## src/rtl/pingpong_ram_pkg.sv

```systemverilog
// Shared types and default sizing for the ping-pong RAM.
package pingpong_ram_pkg;
  localparam int DEF_DATA_W = 64;
  localparam int DEF_DEPTH  = 8;

  typedef enum logic [1:0] {
    FREE = 2'd0,
    FILL = 2'd1,
    FULL = 2'd2
  } bank_state_t;
endpackage

```

## src/rtl/pingpong_bank.sv

```systemverilog
// One storage bank: byte-enable synchronous write, combinational read.
module pingpong_bank
  import pingpong_ram_pkg::*;
#(
  parameter  int DATA_W = DEF_DATA_W,
  parameter  int DEPTH  = DEF_DEPTH,
  localparam int BE_W   = DATA_W / 8,
  localparam int AW     = $clog2(DEPTH)
) (
  input  logic              clk,
  input  logic              we,
  input  logic [AW-1:0]     waddr,
  input  logic [DATA_W-1:0] wdata,
  input  logic [BE_W-1:0]   wbe,
  input  logic [AW-1:0]     raddr,
  output logic [DATA_W-1:0] rdata
);

  logic [DATA_W-1:0] mem [DEPTH];

  // Contents are deliberately not reset.
  always_ff @(posedge clk) begin
    if (we) begin
      for (int i = 0; i < BE_W; i++) begin
        if (wbe[i]) mem[waddr][8*i +: 8] <= wdata[8*i +: 8];
      end
    end
  end

  assign rdata = mem[raddr];

endmodule

```

## src/rtl/pingpong_ram.sv

```systemverilog
// Two-bank ping-pong RAM: bank ownership state machine, pointers, read register, error flags.
// Optional sticky protocol-error flags are enabled by defining PINGPONG_RAM_ERR_EN.
module pingpong_ram
  import pingpong_ram_pkg::*;
#(
  parameter  int DATA_W = DEF_DATA_W,
  parameter  int DEPTH  = DEF_DEPTH,
  localparam int BE_W   = DATA_W / 8,
  localparam int AW     = $clog2(DEPTH)
) (
  input  logic              clk,
  input  logic              rst,
  input  logic              wr_valid,
  output logic              wr_ready,
  input  logic [AW-1:0]     wr_addr,
  input  logic [DATA_W-1:0] wr_data,
  input  logic [BE_W-1:0]   wr_be,
  input  logic              wr_commit,
  input  logic              rd_en,
  input  logic [AW-1:0]     rd_addr,
  output logic [DATA_W-1:0] rd_data,
  output logic              rd_valid,
  output logic              rd_avail,
  input  logic              rd_release,
  output logic              err_wr,
  output logic              err_rd
);

  bank_state_t       st [2];
  bank_state_t       st_n [2];
  logic              wsel, rsel, wsel_n, rsel_n;
  logic              wr_fire, commit_fire, rd_fire, rel_fire;
  logic [DATA_W-1:0] bank_rdata [2];

  assign wr_ready    = (st[wsel] == FILL);
  assign rd_avail    = (st[rsel] == FULL);
  assign wr_fire     = wr_valid & wr_ready & ~rst;
  assign commit_fire = wr_commit & wr_ready;
  assign rd_fire     = rd_en & rd_avail;
  assign rel_fire    = rd_release & rd_avail;

  for (genvar b = 0; b < 2; b++) begin : g_bank
    pingpong_bank #(.DATA_W(DATA_W), .DEPTH(DEPTH)) u_bank (
      .clk   (clk),
      .we    (wr_fire && (wsel == 1'(b))),
      .waddr (wr_addr),
      .wdata (wr_data),
      .wbe   (wr_be),
      .raddr (rd_addr),
      .rdata (bank_rdata[b])
    );
  end

  // Commit is resolved first so release can see where the writer lands next.
  always_comb begin
    st_n   = st;
    wsel_n = wsel;
    rsel_n = rsel;
    if (commit_fire) begin
      st_n[wsel] = FULL;
      wsel_n     = ~wsel;
      if (st[~wsel] == FREE) st_n[~wsel] = FILL;
    end
    if (rel_fire) begin
      rsel_n     = ~rsel;
      st_n[rsel] = (rsel == wsel_n) ? FILL : FREE;
    end
  end

  always_ff @(posedge clk) begin
    if (rst) begin
      st[0]    <= FILL;
      st[1]    <= FREE;
      wsel     <= 1'b0;
      rsel     <= 1'b0;
      rd_data  <= '0;
      rd_valid <= 1'b0;
    end else begin
      st       <= st_n;
      wsel     <= wsel_n;
      rsel     <= rsel_n;
      rd_valid <= rd_fire;
      if (rd_fire) rd_data <= bank_rdata[rsel];
    end
  end

`ifdef PINGPONG_RAM_ERR_EN
  always_ff @(posedge clk) begin
    if (rst) begin
      err_wr <= 1'b0;
      err_rd <= 1'b0;
    end else begin
      if ((wr_valid | wr_commit) & ~wr_ready) err_wr <= 1'b1;
      if ((rd_en | rd_release) & ~rd_avail)   err_rd <= 1'b1;
    end
  end
`else
  assign err_wr = 1'b0;
  assign err_rd = 1'b0;
`endif

endmodule

```

## config.mk

```make
export PLATFORM = ihp-sg13g2
export DESIGN_NAME = pingpong_ram
export DESIGN_NICKNAME = d
export VERILOG_FILES = /design/src/rtl/pingpong_ram_pkg.sv /design/src/rtl/pingpong_bank.sv /design/src/rtl/pingpong_ram.sv
export SDC_FILE = /design/constraint.sdc
export NUM_CORES = 1
export LEC_CHECK = 0
export CORE_MARGIN = 20
export CORE_UTILIZATION = 37
export DETAILED_ROUTE_END_ITERATION = 10
export DONT_BUFFER_PORTS = 1
export PLACE_DENSITY_LB_ADDON = 0.3
export SYNTH_ARGS = -nofsm -noshare
export SYNTH_HDL_FRONTEND = slang
export SYNTH_SLANG_ARGS = --single-unit
```

## constraint.sdc

```tcl
create_clock -name clk -period 1.7 [get_ports clk]
set_input_delay 0.085 -clock clk [delete_from_list [all_inputs] [get_ports clk]]
set_output_delay 0.085 -clock clk [all_outputs]
set_load 0.02 [all_outputs]
```

# Word-level counts from Yosys, hierarchy flattened
# Memories as Yosys holds them, arrays and structs flattened.
# Cells that the tools add are included.
dict set report word_totals {
  regBits 71
  ramBits 1024
  inputBits 84
  out_inout_bits 69
  elab_cells 104
  memories 2
}
dict set report op_classes {
  order_cmp 6
  n_eq_ne 3
  mux 64
  bitwise 17
  reduce_logical 6
}
# memory words word_bits rd rd_ports_with_merged_regs wr line
set memory_table {}
lappend memory_table {{g_bank[0].u_bank.mem} 8 64 1 0 1 pingpong_bank.sv:19} ;# logic [DATA_W-1:0] mem [DEPTH];
lappend memory_table {{g_bank[1].u_bank.mem} 8 64 1 0 1 pingpong_bank.sv:19}
# operator n
set op_table {}
lappend op_table {{$mux 64} 3}
lappend op_table {{$mux 1} 42}
lappend op_table {{$mux 2} 12}
lappend op_table {{$mux 4} 3}
lappend op_table {{$demux 2 s1} 3}
lappend op_table {{$ge 2x2->1 const B} 3}
lappend op_table {{$lt 2x1->1 const B} 3}
lappend op_table {{$not 1->2} 3}
lappend op_table {{$and 1x1->1} 5}
lappend op_table {{$logic_and 1x1->1} 5}
lappend op_table {{$and 2x2->2} 2}
lappend op_table {{$bwmux 4} 1}
lappend op_table {{$not 2->2} 2}
lappend op_table {{$or 2x2->2} 2}
lappend op_table {{$not 1->1} 3}
lappend op_table {{$eq 2x1->1 const B} 1}
lappend op_table {{$eq 2x2->1 const B} 1}
lappend op_table {{$logic_not 2->1} 1}
lappend op_table {{$eq 1x1->1} 1}

# Longest topological paths before layout
dict set report logic_depth {
  ltp_word 12
  mapped_depth 11
  ltp_nobuf 6
}

# By module
# A second synthesis with hierarchy kept.
dict set report unflattened {
  hier_cells 3407
  hier_area_um2 97982.9
}
# module instances cells_per_inst area_per_inst_um2
set modules_own_cells {}
lappend modules_own_cells {{pingpong_bank at g_bank[0].u_bank} 1 1494 44538.1}
lappend modules_own_cells {{pingpong_bank at g_bank[1].u_bank} 1 1494 44529.0}
lappend modules_own_cells {pingpong_ram 1 419 8915.8}

# Least setup slack after synthesis
# OpenSTA, ideal clock, no wires.
dict set report synth_path {
  path_type {reg2reg}
  startpoint {register st[1] (netlist name)}
  endpoint {memory g_bank[0].u_bank.mem[2][16] (netlist name)}
  setup_time_ns 0.122
  t_arrival_ns 1.212
  t_required_ns 1.578
  setup_slack_ns 0.365
  stages_incl_launch_ff 12
  path_buffers 5
  period_less_slack_ns 1.335
  cell_sequence {dfrbpq_1 > buf_8 > nand2b_2 > mux2_1 > buf_8 > inv_8 > nand4_1 > buf_4 > buf_16 > nor2_2 > buf_8 > mux2_1}
}
dict set report synth_between {
  elab_chain_cells 9
}
# item line
set synth_rtl {}
lappend synth_rtl {{from (decl)} pingpong_ram.sv:29} ;# bank_state_t st [2];
lappend synth_rtl {{from (signal assigned)} pingpong_ram.sv:79} ;# st <= st_n;
lappend synth_rtl {{$mux 2 (implied by the code) (3 in series)} pingpong_ram.sv:35} ;# assign wr_ready = (st[wsel] == FILL);
lappend synth_rtl {{$eq 2x1->1} pingpong_ram.sv:35}
lappend synth_rtl {{via wr_ready} pingpong_ram.sv:14} ;# output logic wr_ready,
lappend synth_rtl {{$and 1x1->1 (2 in series)} pingpong_ram.sv:37} ;# assign wr_fire = wr_valid & wr_ready & ~rst;
lappend synth_rtl {{$logic_and 1x1->1} pingpong_ram.sv:45} ;# .we (wr_fire && (wsel == 1'(b))),
lappend synth_rtl {{$mux 1} pingpong_bank.sv:23} ;# if (we) begin
lappend synth_rtl {{$mux 1 (implied by the code)} pingpong_bank.sv:25} ;# if (wbe[i]) mem[waddr][8*i +: 8] <= wdata[8*i +: 8];
lappend synth_rtl {{to (decl)} pingpong_bank.sv:19}
# The timed path passes the listed nets, and every way through them passes these cells. The select of a mux whose other input is x is not followed.

# Worst setup path in the final report
dict set report layout_path {
  startpoint {register st[1] (netlist name)}
  endpoint {memory g_bank[0].u_bank.mem[1][42] (netlist name)}
}
dict set report layout_between {
  elab_chain_cells 9
}
# item line
set layout_rtl {}
lappend layout_rtl {{$mux 2 (implied by the code) (3 in series)} pingpong_ram.sv:35}
lappend layout_rtl {{$eq 2x1->1} pingpong_ram.sv:35}
lappend layout_rtl {{$and 1x1->1 (2 in series)} pingpong_ram.sv:37}
lappend layout_rtl {{$logic_and 1x1->1} pingpong_ram.sv:45}
lappend layout_rtl {{$mux 1} pingpong_bank.sv:23}
lappend layout_rtl {{$mux 1 (implied by the code)} pingpong_bank.sv:25}
# No other way between the ends. The select of a mux whose other input is x is not followed.

==> reports/summary.txt <==
Clock Power Share: 35.4%
LEAKAGE: 9511 nW
Yosys top cell area share: 57.49%
Multi-input logic area: 34710 sq um
Total CTS buffers: 186
Netlist cell types: 29
Final Hold Viols: 18
Largest net degree at the start of global routing: 211
Tap Cells: 0
Remaining antenna violation count: 0
Pwr per Cell Area: 632.7 nW/um^2
Share of layout cells above drive strength 1: 9.760%
Mapped Avg Cell Area: 26.40 sq um
Residual DRC count: 0
Ports: 153
Via count: 28750
Sequential Power Share: 57.8%
CP cell instances: nand2b_2 -> mux2_2 -> buf_4 -> inv_8 -> nand4_1 -> buf_4 -> buf_2 -> nor2_1 -> buf_2 -> mux2_1
Post-synth top area cell: dfrbpq_1
Worst setup EP type: flip-flop
Worst VDD drop: 0.01072 V
CP peak stage delay: 0.21 ns
Switch Pwr: 0.01092 W
Ys flop type: dfrbpq_1
CTS sink cnt: 1095
Iteration-0 DRC Markers: 1056
WP data required: 2.01 ns
Port buffer count: 0
Compound-Gate Fraction of Synth Area: 1.708%
Unrepaired setup endpoints after global routing: yes
Die height: 542.2 um
Nets@finish: 4953
Clock-pin slew on the worst setup and hold paths: 0.02 ns
Max-slew violation count: 0
Pre-antenna DRT Iters: 5
FF+latch area: 53640 sq um
Post-route insts no fill: 4880
Initial antenna violation count: 3
Synthesized flop and latch total: 1095
Post-synthesis mux area share: 30.91%
FILL cells: 13880
Root Buffer Master: buf_16
Maximum fanout along the worst path: 8
Endpoints failing setup: 0
Sw Share: 15.56%
Cell internal pwr: 0.05925 W
Clk_skew: 0.02422 ns
CTS tree: done
First-pass GRT wire length: 260700 um
Die area: 294000 sq um
Setup Slack @ Placement: -0.1617 ns
Post-synthesis simple-gate area fraction: 4.562%
Row cnt: 132
Placed Cells: 4461
Vias/cell: 5.892
Min Tclk post-route: 1.645 ns
Slowest CP cell: buf_2
Effective utilization at floorplan: 37.28%
Total gr overflow: 0
Max-Cap Viols: 0
WP buf/inv: 5
Worst-Margin Slew: 0.4781 ns
Final setup margin: 0.05489 ns
Core Box Area: 250300 sq um
DP Wirelength: 116800 um
GRT Util Overall: 7.766%
Status: finished with violations
Netlist Area Pre-Place: 93310 sq um
Achievable frequency: 607.9 MHz
Top cells by area, synth: dfrbpq_1 (57%), mux2_1 (22%), mux4_1 (8.5%), buf_4 (1.7%), nor2_1 (1.5%)
Seq/Total Area, Yosys: 57.49%
Crit path kind: reg2reg
Crit start category: flip-flop
Synth-to-Final Area Change: 18.88%
Vias in the first global route: 31330
Clock latency on the worst-skew pair: 0.44 ns
Die W: 542.2 um
Max-slew headroom: 80.93%
Failing checks: hold timing, fanout limit
Post-synthesis xor/xnor area fraction: 0%
Placer Congestion: 0.4683
Crit path arrival time: 1.96 ns
Routed WL: 183100 um
Worst hold path type: in2reg
Routed len/inst: 37.53 um
Max H-tree Level: 5
Comb power frac: 6.8%
Crit path max-delay family: buffers and inverters
Max-fanout violation count: 1
Largest family of logic cells by synthesized area: multiplexers
Tcrit/Tclk final: 96.77%
Hold slack: -0.08093 ns
Post-synthesis cell count: 3534
Count of warnings emitted by yosys: 1
Worst-case clock buffer depth: 4
## power by group through the flow
| stage | sequential [W] | combinational, W | clock, W |
|---|---|---|---|
| detailed placement | 0.0409 | 0.00433 | 0 |
| floorplan | 0.0404 | 0.00414 | 0 |
| finish | 0.0406 | 0.00474 | 0.0249 |
| global placement | 0.0408 | 0.00429 | 0 |
| global route | 0.0408 | 0.00535 | 0.0260 |
| CTS | 0.0406 | 0.00474 | 0.0250 |
## final timing paths
| path | from | slack, ns | end | cells after the start |
|---|---|---|---|---|
| hold / removal | rd_addr[1] | -0.08 | rd_data[41] | 3 |
| hold reg to reg | g_bank[0].u_bank.mem[4][47] | 0.31 | g_bank[0].u_bank.mem[4][47] | 1 |
| setup reg to reg | st[1] | 0.05 | g_bank[0].u_bank.mem[1][42] | 10 |
| setup / recovery | st[1] | 0.05 | g_bank[0].u_bank.mem[1][42] | 10 |
## flip-flops by register name (all words and copies together), names as in the netlist
name,flops
g_bank.u_bank.mem,1024
rd_data,64
rd_valid,1
rsel,1
st,4
wsel,1
## worst reg2reg max path: cells and delay by family (launching register included)
family	cells	stage delay (ns)
multiplexers	2	0.39
flip-flops	1	0.20
buffers and inverters	5	0.61
AND/OR/NAND/NOR	3	0.33
## metrics by stage
stage	utilization [%]	hold WS (ns)	total power [W]	cell area [sq um]	TNS, ns
after CTS	43.85	0.006828	0.07039	109800	0
after floorplan	-	0.1963	0.04458	101300	0
after detailed placement	39.80	0.2023	0.04523	99610	-12.17
final	44.32	-0.08093	0.07018	110900	0
after global placement	39.80	0.2007	0.04512	99610	-7.761
after global routing	44.32	0.001263	0.07215	110900	-0.1089
## final cells by class
class                      count  share of cell area, %
sequential                  1095                  48.36
multi-input combinational   2022                  31.29
clock buffer                 195                  7.974
tie                         1097                  7.177
timing repair buffer         459                  5.133
inverter                       8                0.05070
antenna                        3                0.01472
clock inverter                 1               0.004907
## cells by family after synthesis
logic type	Yosys count
muxes	1361
DFF	1095
and+or+nand+nor	489
buffers and inverters	415
AOI/OAI and AO/OA	172
other	2
## Yosys cell counts, drive strengths merged (13+ instances only)
cell type / n
nand2: 116
a22oi: 19
mux4: 208
nor2: 230
mux2: 1153
nor4: 54
o21ai: 52
a21oi: 101
dfrbpq: 1095
and2: 49
nor2b: 16
buf: 407
nand2b: 13
## cell usage in the layout (no fill, tap or decap), drive strengths merged, types with 4 or more instances in the layout
master       instances
a22oi               19
mux2              1153
o21ai               52
nor2               230
nand2b              13
nand2              116
buf                576
nand4                4
dlygate4sd3         78
nor2b               16
nor4                54
tiehi             1095
inv                  9
mux4               208
dfrbpq            1095
a21oi              101
and2                49
## what timing repair did
item | 4_1_cts | 5_1_grt
setup endpoints to repair | 255 | 145
hold buffers | 77 | 1
setup buffers | 3 | 4
gates resized for setup | 2 | 19
pin swaps | 2 | 1
hold endpoints to repair | 1047 | 1
## routing by layer
layer	global-route usage, %	routed length (um)
Metal5	0	43
Metal4	0	1356
Metal3	13.73	87770
Metal2	17.65	93970
(Power assumes the default switching activity.)
